**src/rtl/serial_adder_ctrl_if.sv**
```systemverilog
// Handshake and operand/result bundle for the serial adder sequencer.
// The master drives start/a/b. The controller (slave) returns busy/done/sum/cout.
interface serial_adder_ctrl_if #(
  parameter int WIDTH = 8
);
  logic             start;
  logic [WIDTH-1:0] a;
  logic [WIDTH-1:0] b;
  logic             busy;
  logic             done;
  logic [WIDTH-1:0] sum;
  logic             cout;

  modport master (output start, a, b, input busy, done, sum, cout);
  modport slave  (input start, a, b, output busy, done, sum, cout);
endinterface

```
**src/rtl/serial_adder_ctrl.sv**
```systemverilog
// Adds two WIDTH-bit operands through one shared 2-bit adder slice, LSB chunk first.
//   state | meaning
//   IDLE  | waiting for start; operands latched on the accepting edge
//   RUN   | one 2-bit chunk per edge, carry registered between chunks
//   DONE  | single-cycle done pulse; sum/cout were just loaded
module serial_adder_ctrl #(
  parameter int WIDTH = 8
) (
  input  logic               clk,
  input  logic               rst_n,
  serial_adder_ctrl_if.slave bus
);
  localparam int N  = WIDTH / 2;
  localparam int CW = (N > 1) ? $clog2(N) : 1;

  typedef enum logic [1:0] {
    IDLE = 2'd0,
    RUN  = 2'd1,
    DONE = 2'd2
  } state_t;

  state_t           state, state_nxt;
  logic [CW-1:0]    cnt;
  logic             carry;
  logic [WIDTH-1:0] op_a, op_b, acc, acc_nxt, sum_q;
  logic             cout_q;
  logic [CW:0]      lsb;
  logic [2:0]       slice;
  logic             last_chunk;

  assign lsb        = {cnt, 1'b0};
  assign slice      = {1'b0, op_a[lsb +: 2]} + {1'b0, op_b[lsb +: 2]} + {2'b00, carry};
  assign last_chunk = (cnt == CW'(N - 1));

  // The final chunk must be merged combinationally so sum loads the complete result.
  always_comb begin
    acc_nxt            = acc;
    acc_nxt[lsb +: 2]  = slice[1:0];
  end

  always_ff @(posedge clk or negedge rst_n) begin
    if (!rst_n) state <= IDLE;
    else        state <= state_nxt;
  end

  always_comb begin
    state_nxt = state;
    case (state)
      IDLE:    if (bus.start) state_nxt = RUN;
      RUN:     if (last_chunk) state_nxt = DONE;
      DONE:    state_nxt = IDLE;
      default: state_nxt = IDLE;
    endcase
  end

  always_ff @(posedge clk or negedge rst_n) begin
    if (!rst_n) begin
      cnt    <= '0;
      carry  <= 1'b0;
      op_a   <= '0;
      op_b   <= '0;
      acc    <= '0;
      sum_q  <= '0;
      cout_q <= 1'b0;
    end else begin
      case (state)
        IDLE: begin
          if (bus.start) begin
            op_a  <= bus.a;
            op_b  <= bus.b;
            acc   <= '0;
            carry <= 1'b0;
            cnt   <= '0;
          end
        end
        RUN: begin
          acc   <= acc_nxt;
          carry <= slice[2];
          if (last_chunk) begin
            cnt    <= '0;
            sum_q  <= acc_nxt;
            cout_q <= slice[2];
          end else begin
            cnt <= cnt + 1'b1;
          end
        end
        default: ;
      endcase
    end
  end

  assign bus.busy = (state == RUN);
  assign bus.done = (state == DONE);
  assign bus.sum  = sum_q;
  assign bus.cout = cout_q;
endmodule

```
**src/flat_wrapper.sv**
```systemverilog
// flat-port wrapper written by rule: the top's interface ports become plain ports
module serial_adder_ctrl_flat 
#(
  parameter int WIDTH = 8
)
  (clk, rst_n, bus_start, bus_a, bus_b, bus_busy, bus_done, bus_sum, bus_cout);
  serial_adder_ctrl_if #(.WIDTH(WIDTH)) bus_i ();
  input  logic clk;
  input  logic rst_n;
  input wire logic [$bits(bus_i.start)-1:0] bus_start;
  input wire logic [$bits(bus_i.a)-1:0] bus_a;
  input wire logic [$bits(bus_i.b)-1:0] bus_b;
  output wire logic [$bits(bus_i.busy)-1:0] bus_busy;
  output wire logic [$bits(bus_i.done)-1:0] bus_done;
  output wire logic [$bits(bus_i.sum)-1:0] bus_sum;
  output wire logic [$bits(bus_i.cout)-1:0] bus_cout;
  assign bus_i.start = bus_start;
  assign bus_i.a = bus_a;
  assign bus_i.b = bus_b;
  assign bus_busy = bus_i.busy;
  assign bus_done = bus_i.done;
  assign bus_sum = bus_i.sum;
  assign bus_cout = bus_i.cout;
  serial_adder_ctrl #(.WIDTH(WIDTH)) u_core (.clk(clk), .rst_n(rst_n), .bus(bus_i));
endmodule
```
**config.mk**
```make
export PLATFORM = asap7
export DESIGN_NAME = serial_adder_ctrl_flat
export DESIGN_NICKNAME = d
export VERILOG_FILES = /design/src/rtl/serial_adder_ctrl_if.sv /design/src/rtl/serial_adder_ctrl.sv /design/src/flat_wrapper.sv
export SDC_FILE = /design/constraint.sdc
export NUM_CORES = 1
export LEC_CHECK = 0
export BUFFER_PORTS_ARGS = -buffer_cell BUFx2_ASAP7_75t_R
export CAP_MARGIN = 20
export CELL_PAD_IN_SITES_DETAIL_PLACEMENT = 0
export CELL_PAD_IN_SITES_GLOBAL_PLACEMENT = 1
export CORE_UTILIZATION = 27
export CORNER = TC
export CTS_CLUSTER_SIZE = 16
export DETAILED_ROUTE_END_ITERATION = 7
export GPL_TIMING_DRIVEN = 0
export PLACE_DENSITY_LB_ADDON = 0.1
export REMOVE_ABC_BUFFERS = 1
export SLEW_MARGIN = 5
export SYNTH_ARGS = -nofsm -noshare
export SYNTH_HDL_FRONTEND = slang
export SYNTH_SLANG_ARGS = --single-unit
```
**constraint.sdc**
```tcl
# times in ps, capacitances in fF
create_clock -name clk -period 380 [get_ports clk]
set_input_delay 19 -clock clk [delete_from_list [all_inputs] [get_ports clk]]
set_output_delay 19 -clock clk [all_outputs]
set_load 5 [all_outputs]
```
==> flow_metrics.py, run 1 <==
metrics = {
    "drt": {
        "drc_errors": 0,
        "routedWlPerCell_um": 1.41,
        "wirelength_um": 488,
        "viasPerCell": 5.07,
        "drt_iter0_markers": 28,
        "drt.antenna.violating_nets": 0,
        "vias": 1760,
        "drt_pass1_iterations": 4,
    },
    "clock_network": {
        "clk_path_buf_depth": 2,
        "cts_buffers": 5,
        "cts_resized": 0,
        "tritoncts": "done",
        "htreeDepth": 2,
        "cts_root_buffer": "BUFx2",
        "insertion_delay_ps": 52,
        "clock-sinks": 36,
        "clkTransAtPathRegs_ps": 34,
    },
    "worst_setup_path": {
        "cp_max_fo": 7,
        "crit_type": "reg -> reg",
        "arrival_ps": 406,
        "crit_required_ps": 417,
        "path_cells": "BUFx6f > NAND2x1 > OA211x2 > AO21x1 > FAx1 > INVx1 > FAx1 > BUFx3 > OR3x1 > OAI22x1",
        "worstSetupEndpointType": "flop",
        "cpPeakStageDelay_ps": 73,
        "slowest_stage": "DFFASRHQNx1",
        "crit_top_cell": "FAx1",
        "startpoint_type": "flop",
    },
    "timing": {
        "finClkSkew_ps": 5.41,
        "slew_viol_final": 0,
        "period_share": 0.970,
        "setup_viol": 0,
        "setup_tns_ps": 0,
        "worstMarginPinSlew_ps": 163,
        "setup_slack_ps": 11.4,
        "period_needed_ps": 369,
        "timing.slew.headroom": 0.490,
        "rsz0062_at_grt": "true",
        "hold_viol_final": 0,
        "max_freq_mhz": 2710,
    },
    "outcome": {
        "status": "finished clean",
    },
    "placement": {
        "dp_slack_ps": -69.1,
        "place.gp.congestion": 0.514,
        "io_buffers": 29,
        "hpwlAfterDp_um": 325,
    },
    "yosys": {
        "seq_area_frac_synth": 0.516,
        "synth_cells": 171,
        "syn_area_per_cell_um2": 0.155,
        "synth_area_um2": 26.4,
        "ys_ff_latch": 36,
        "synth_cell_type_count": 24,
        "yosysWarnings": 1,
    },
    "grt": {
        "grt_overflow": 0,
        "grt_use_total": 0.0468,
        "grt_first_pass_wirelength_um": 816,
        "grt_max_degree": 37,
        "grt_pass1_vias": 1782,
    },
    "die": {
        "dieHeight_um": 11.9,
        "start_util": 0.277,
        "io_pins": 30,
        "die_w_um": 11.9,
        "die_area_um2": 142,
        "core_um2": 95.5,
        "rows": 36,
    },
    "power": {
        "peakVddDrop_uv": 3740,
        "p_per_area_nw_per_um2": 19300,
        "p_leak_nw": 21.3,
        "power_w": 0.000668,
    },
    "finish": {
        "syn_to_final_growth_pct": 30.7,
        "drive_above_1_share": 0.385,
        "diodes": 0,
        "nets": 295,
    },
    "worst_hold_path": {
        "hold_path.class": "in -> reg",
    },
    "run": {
        "drv_cap": 0,
    },
}
Yosys cell counts, drive strengths merged:
| library cell | n | area (um^2) |
|---|---|---|
| AND3 | 2 | 0.175 |
| NAND2 | 16 | 1.40 |
| OR2 | 5 | 0.437 |
| AOI21 | 2 | 0.233 |
| TIEHI | 1 | 0.0437 |
| AND2 | 2 | 0.175 |
| DFFASRHQN | 36 | 13.6 |
| OAI22 | 6 | 0.875 |
| OR3 | 2 | 0.175 |
| OAI21 | 6 | 0.700 |
| NOR2 | 17 | 1.55 |
| OA211 | 4 | 0.467 |
| AO32 | 2 | 0.233 |
| INV | 24 | 1.11 |
| FA | 2 | 0.408 |
| OA21 | 12 | 1.22 |
| BUF | 10 | 1.68 |
| AO21 | 22 | 1.92 |
stage by stage:
stage | std cells | util | cell area, um^2 | hold WS, ps
final | 347 | 0.362 | 34.6 | 4.90
after global routing | 347 | 0.362 | 34.6 | 1.25
after CTS | 343 | 0.357 | 34.1 | 2.57
after detailed placement | 297 | 0.319 | 30.5 | 43.8
after global placement | 297 | 0.319 | 30.5 | 43.6
after floorplan | 196 | - | 26.3 | -2.16
logic make-up after synthesis:
group / after synthesis / synth area share
fa+ha+maj: 2 / 0.0154
flops: 36 / 0.516
compound gates: 54 / 0.214
simple gates: 44 / 0.148
buf+inv: 34 / 0.105
other cells: 1 / 0.00165
worst paths after layout:
path                                           start                       endpoint  slack (ps)  cells past startpoint
max reg2reg                u_core.cnt[0]$_DFFE_PN0P_      u_core.acc[5]$_DFFE_PN0P_          11                     10
max                        u_core.cnt[0]$_DFFE_PN0P_      u_core.acc[5]$_DFFE_PN0P_          11                     10
min in group asynchronous                      rst_n  u_core.bus.sum[7]$_DFFE_PN0P_           6                      2
max in group asynchronous                      rst_n     u_core.op_a[6]$_DFFE_PN0P_         338                      2
min                                        bus_start      u_core.cnt[0]$_DFFE_PN0P_           5                      3
min reg2reg                 u_core.carry$_DFFE_PN0P_       u_core.carry$_DFFE_PN0P_          56                      1
cell usage in the layout (no fill, tap or decap), drive strengths merged, types with 4 or more instances in the layout:
cell,synthesis,routed
BUF,10,79
DFFASRHQN,36,36
TIEHI,1,36
INV,24,24
AO21,22,22
NOR2,17,17
NAND2,16,16
OA21,12,12
OAI21,6,6
OAI22,6,6
OR2,5,5
OA211,4,4
final cells by class:
type                       count  area, um^2
clock buffer                   8       0.685
fill                         537        61.0
inverter                      24        1.11
multi-input combinational    100        9.97
sequential                    36        13.6
tap                           72        2.10
tie                           36        1.57
timing repair buffer          71        5.48
power breakdown:
| part | switching (W) | leakage [nW] | total (W) | internal, W |
|---|---|---|---|---|
| combinational | 0.000210 | 14.5 | 0.000383 | 0.000173 |
| sequential | 0.0000368 | 6.11 | 0.000221 | 0.000184 |
| clock | 0.0000365 | 0.716 | 0.0000638 | 0.0000273 |
| total | 0.000283 | 21.3 | 0.000668 | 0.000385 |
routing by layer:
layer	wire length (um)	vias to the layer above	global-route usage
M3	242	58	0.0954
M5	18	0	0.0156
M7	0	-	0
M6	0	0	0
M1	-	715	-
M2	195	969	0.0991
M4	32	18	0.0194
registers in the layout, summed over array words and instances (netlist names):
name / flops
u_core.carry: 1
u_core.bus.cout: 1
u_core.op_a: 8
u_core.cnt: 2
u_core.bus.sum: 8
u_core.op_b: 8
u_core.acc: 6
u_core.state: 2
repair_timing:
| item | in CTS | in global routing |
|---|---|---|
| hold endpoints to repair | 52 | 0 |
| hold buffers | 33 | 0 |
| pin swaps | 1 | 3 |
| setup buffers | 5 | 2 |
| endpoints found under the setup margin | 8 | 2 |
worst max-delay path, delay by kind of cell (launching register included):
family          cells  cell delay [ps]
fa+ha+maj           2               86
compound gates      3               78
flops               1               73
buf+inv             3               71
simple gates        2               44
Note: power is estimated with default switching activity, not from simulation.
==> run 2: changes to the inputs <==
Settings changed: RECOVER_POWER set to 100.
==> run 2 against run 1 <==
  * First-iteration DRC count is 3.6% higher
  * Setup slack improved by 1.2 ps
  * Cell count stayed put
  * Combinational power is 1% lower
  * Maximum frequency increased by 0.33%
  * Sequential cell count is the same
  * Sequential share of layout area rose by 0.20 points
  * Design area is 0.51% lower
  * Largest cell class unchanged
==> flow_metrics.py, run 2 (same netlist as run 1, synthesis figures left out) <==
metrics = {
    "worst_setup_path": {
        "crit_required_ps": 417,
        "crit_type": "reg -> reg",
        "r2r_setup_slack_ps": 13,
        "reg2regPathDepth": 10,
        "startpoint_type": "flop",
        "rr_startpoint": "u_core.cnt[0]$_DFFE_PN0P_",
        "r2r-end": "u_core.acc[5]$_DFFE_PN0P_",
        "cp_max_fo": 7,
        "worstSetupEndpointType": "flop",
        "arrival_ps": 405,
    },
    "worst_hold_path": {
        "hold_start": "bus_start",
        "min_path_cells": 3,
        "hold_path.class": "in -> reg",
        "hold_end": "u_core.carry$_DFFE_PN0P_",
    },
    "clock_network": {
        "clkTransAtPathRegs_ps": 34,
        "tritoncts": "done",
        "cts_buffers": 5,
        "cts_root_buffer": "BUFx2",
        "cts_resized": 0,
        "clock-sinks": 36,
        "clk_path_buf_depth": 2,
        "htreeDepth": 2,
        "insertion_delay_ps": 52,
    },
    "grt": {
        "grt_max_degree": 37,
        "grt_pass1_vias": 1782,
        "grt_use_total": 0.0468,
        "grt_first_pass_wirelength_um": 816,
        "grt_overflow": 0,
    },
    "drt": {
        "vias": 1760,
        "drt_pass1_iterations": 4,
        "wl_m2_um": 197,
        "drt.antenna.violating_nets": 0,
        "viasPerCell": 5.07,
        "routedWlPerCell_um": 1.41,
        "wl_m3_um": 243,
        "drt_iter0_markers": 29,
        "wirelength_um": 490,
        "route.m4.wl_um": 30,
        "drc_errors": 0,
    },
    "timing": {
        "finClkSkew_ps": 5.47,
        "timing.slew.headroom": 0.485,
        "setup_viol": 0,
        "period_needed_ps": 367,
        "rsz0062_at_grt": "true",
        "max_freq_mhz": 2720,
        "hold_viol_final": 0,
        "timing.hold.ws_ps": 4.76,
        "slew_viol_final": 0,
        "worstMarginPinSlew_ps": 165,
        "period_share": 0.967,
    },
    "finish": {
        "fill_cells": 537,
        "final_common_cell": "BUFx2",
        "postLayoutCellArea_um2": 34.4,
        "mostFrequentLayoutCells": "BUFx2 (71), DFFASRHQNx1 (36), TIEHIx1 (36)",
        "seq_area_um2": 13.6,
        "multi_input_area_um2": 9.97,
        "syn_to_final_growth_pct": 30.0,
        "drive_above_1_share": 0.382,
        "nets": 295,
        "diodes": 0,
    },
    "power": {
        "p_per_area_nw_per_um2": 19300,
        "p_leak_nw": 20.9,
        "peakVddDrop_uv": 3710,
    },
    "die": {
        "start_util": 0.277,
        "core_um2": 95.5,
        "rows": 36,
        "die_area_um2": 142,
        "io_pins": 30,
        "die_w_um": 11.9,
        "dieHeight_um": 11.9,
    },
    "placement": {
        "hpwlAfterDp_um": 325,
        "io_buffers": 29,
        "placed_area_um2": 30.5,
        "place.gp.congestion": 0.514,
    },
    "run": {
        "drv_cap": 0,
    },
    "outcome": {
        "status": "finished clean",
    },
}
run 2: changes by cell type in the layout (fill, tap and decap cells not counted):
cell and delta:
BUFx2 +2, INVx3 -1, BUFx6f -2, INVx1 +1
run 2: stage by stage:
stage | setup TNS [ps] | power, W | cells | setup WS [ps] | util
after CTS | 0 | 0.000668 | 343 | 6.87 | 0.357
after floorplan | -20.2 | 0.000514 | 196 | -10.3 | -
final | 0 | 0.000663 | 347 | 12.6 | 0.360
after global placement | -339 | 0.000576 | 297 | -69.4 | 0.319
after global routing | -8.14 | 0.000696 | 347 | -4.74 | 0.360
after detailed placement | -333 | 0.000577 | 297 | -69.1 | 0.319
run 2: area by class of cell:
type | count | share of cell area
multi-input combinational | 100 | 0.290
inverter | 24 | 0.0314
clock buffer | 8 | 0.0199
sequential | 36 | 0.397
tap | 72 | 0.0610
tie | 36 | 0.0458
timing repair buffer | 71 | 0.155
run 2: timing repair:
| item | 4_1_cts | 5_1_grt |
|---|---|---|
| hold buffers | 33 | 0 |
| endpoints found under the hold margin | 52 | 0 |
| setup buffers | 5 | 2 |
| endpoints found under the setup margin | 8 | 2 |
| pin swaps | 1 | 3 |
run 2: report_power, final:
| part | switching [W] | internal, W | total, W |
|---|---|---|---|
| clock network | 0.0000368 | 0.0000273 | 0.0000641 |
| registers | 0.0000368 | 0.000184 | 0.000221 |
| logic | 0.000208 | 0.000170 | 0.000378 |
run 2: worst max-delay path by stage:
stage                              start                        end  depth (start not counted)
6_report       u_core.cnt[0]$_DFFE_PN0P_  u_core.acc[5]$_DFFE_PN0P_                         10
5_1_grt        u_core.cnt[0]$_DFFE_PN0P_  u_core.acc[5]$_DFFE_PN0P_                         10
4_1_cts        u_core.cnt[0]$_DFFE_PN0P_  u_core.acc[5]$_DFFE_PN0P_                         10
3_5_place_dp   u_core.cnt[0]$_DFFE_PN0P_  u_core.acc[3]$_DFFE_PN0P_                          8
3_3_place_gp   u_core.cnt[0]$_DFFE_PN0P_  u_core.acc[3]$_DFFE_PN0P_                          8
2_1_floorplan  u_core.cnt[0]$_DFFE_PN0P_  u_core.acc[3]$_DFFE_PN0P_                          8
run 2: critical path: stages, from the launching register on:
cell         delay, ps
DFFASRHQNx1         73
BUFx6f              26
NAND2x1              9
OA211x2             35
AO21x1              28
FAx1                24
INVx1               18
FAx1                60
BUFx3               26
OR3x1               35
OAI22x1             15
run 2: routing by layer:
metal  vias to the layer above  share of wire  global-route usage
M1                         715              -                   -
M2                         970           0.40              0.0991
M3                          57           0.50              0.0954
M4                          18          0.061              0.0194
M5                           0          0.037              0.0156
M6                           0              0                   0
M7                           -              0                   0
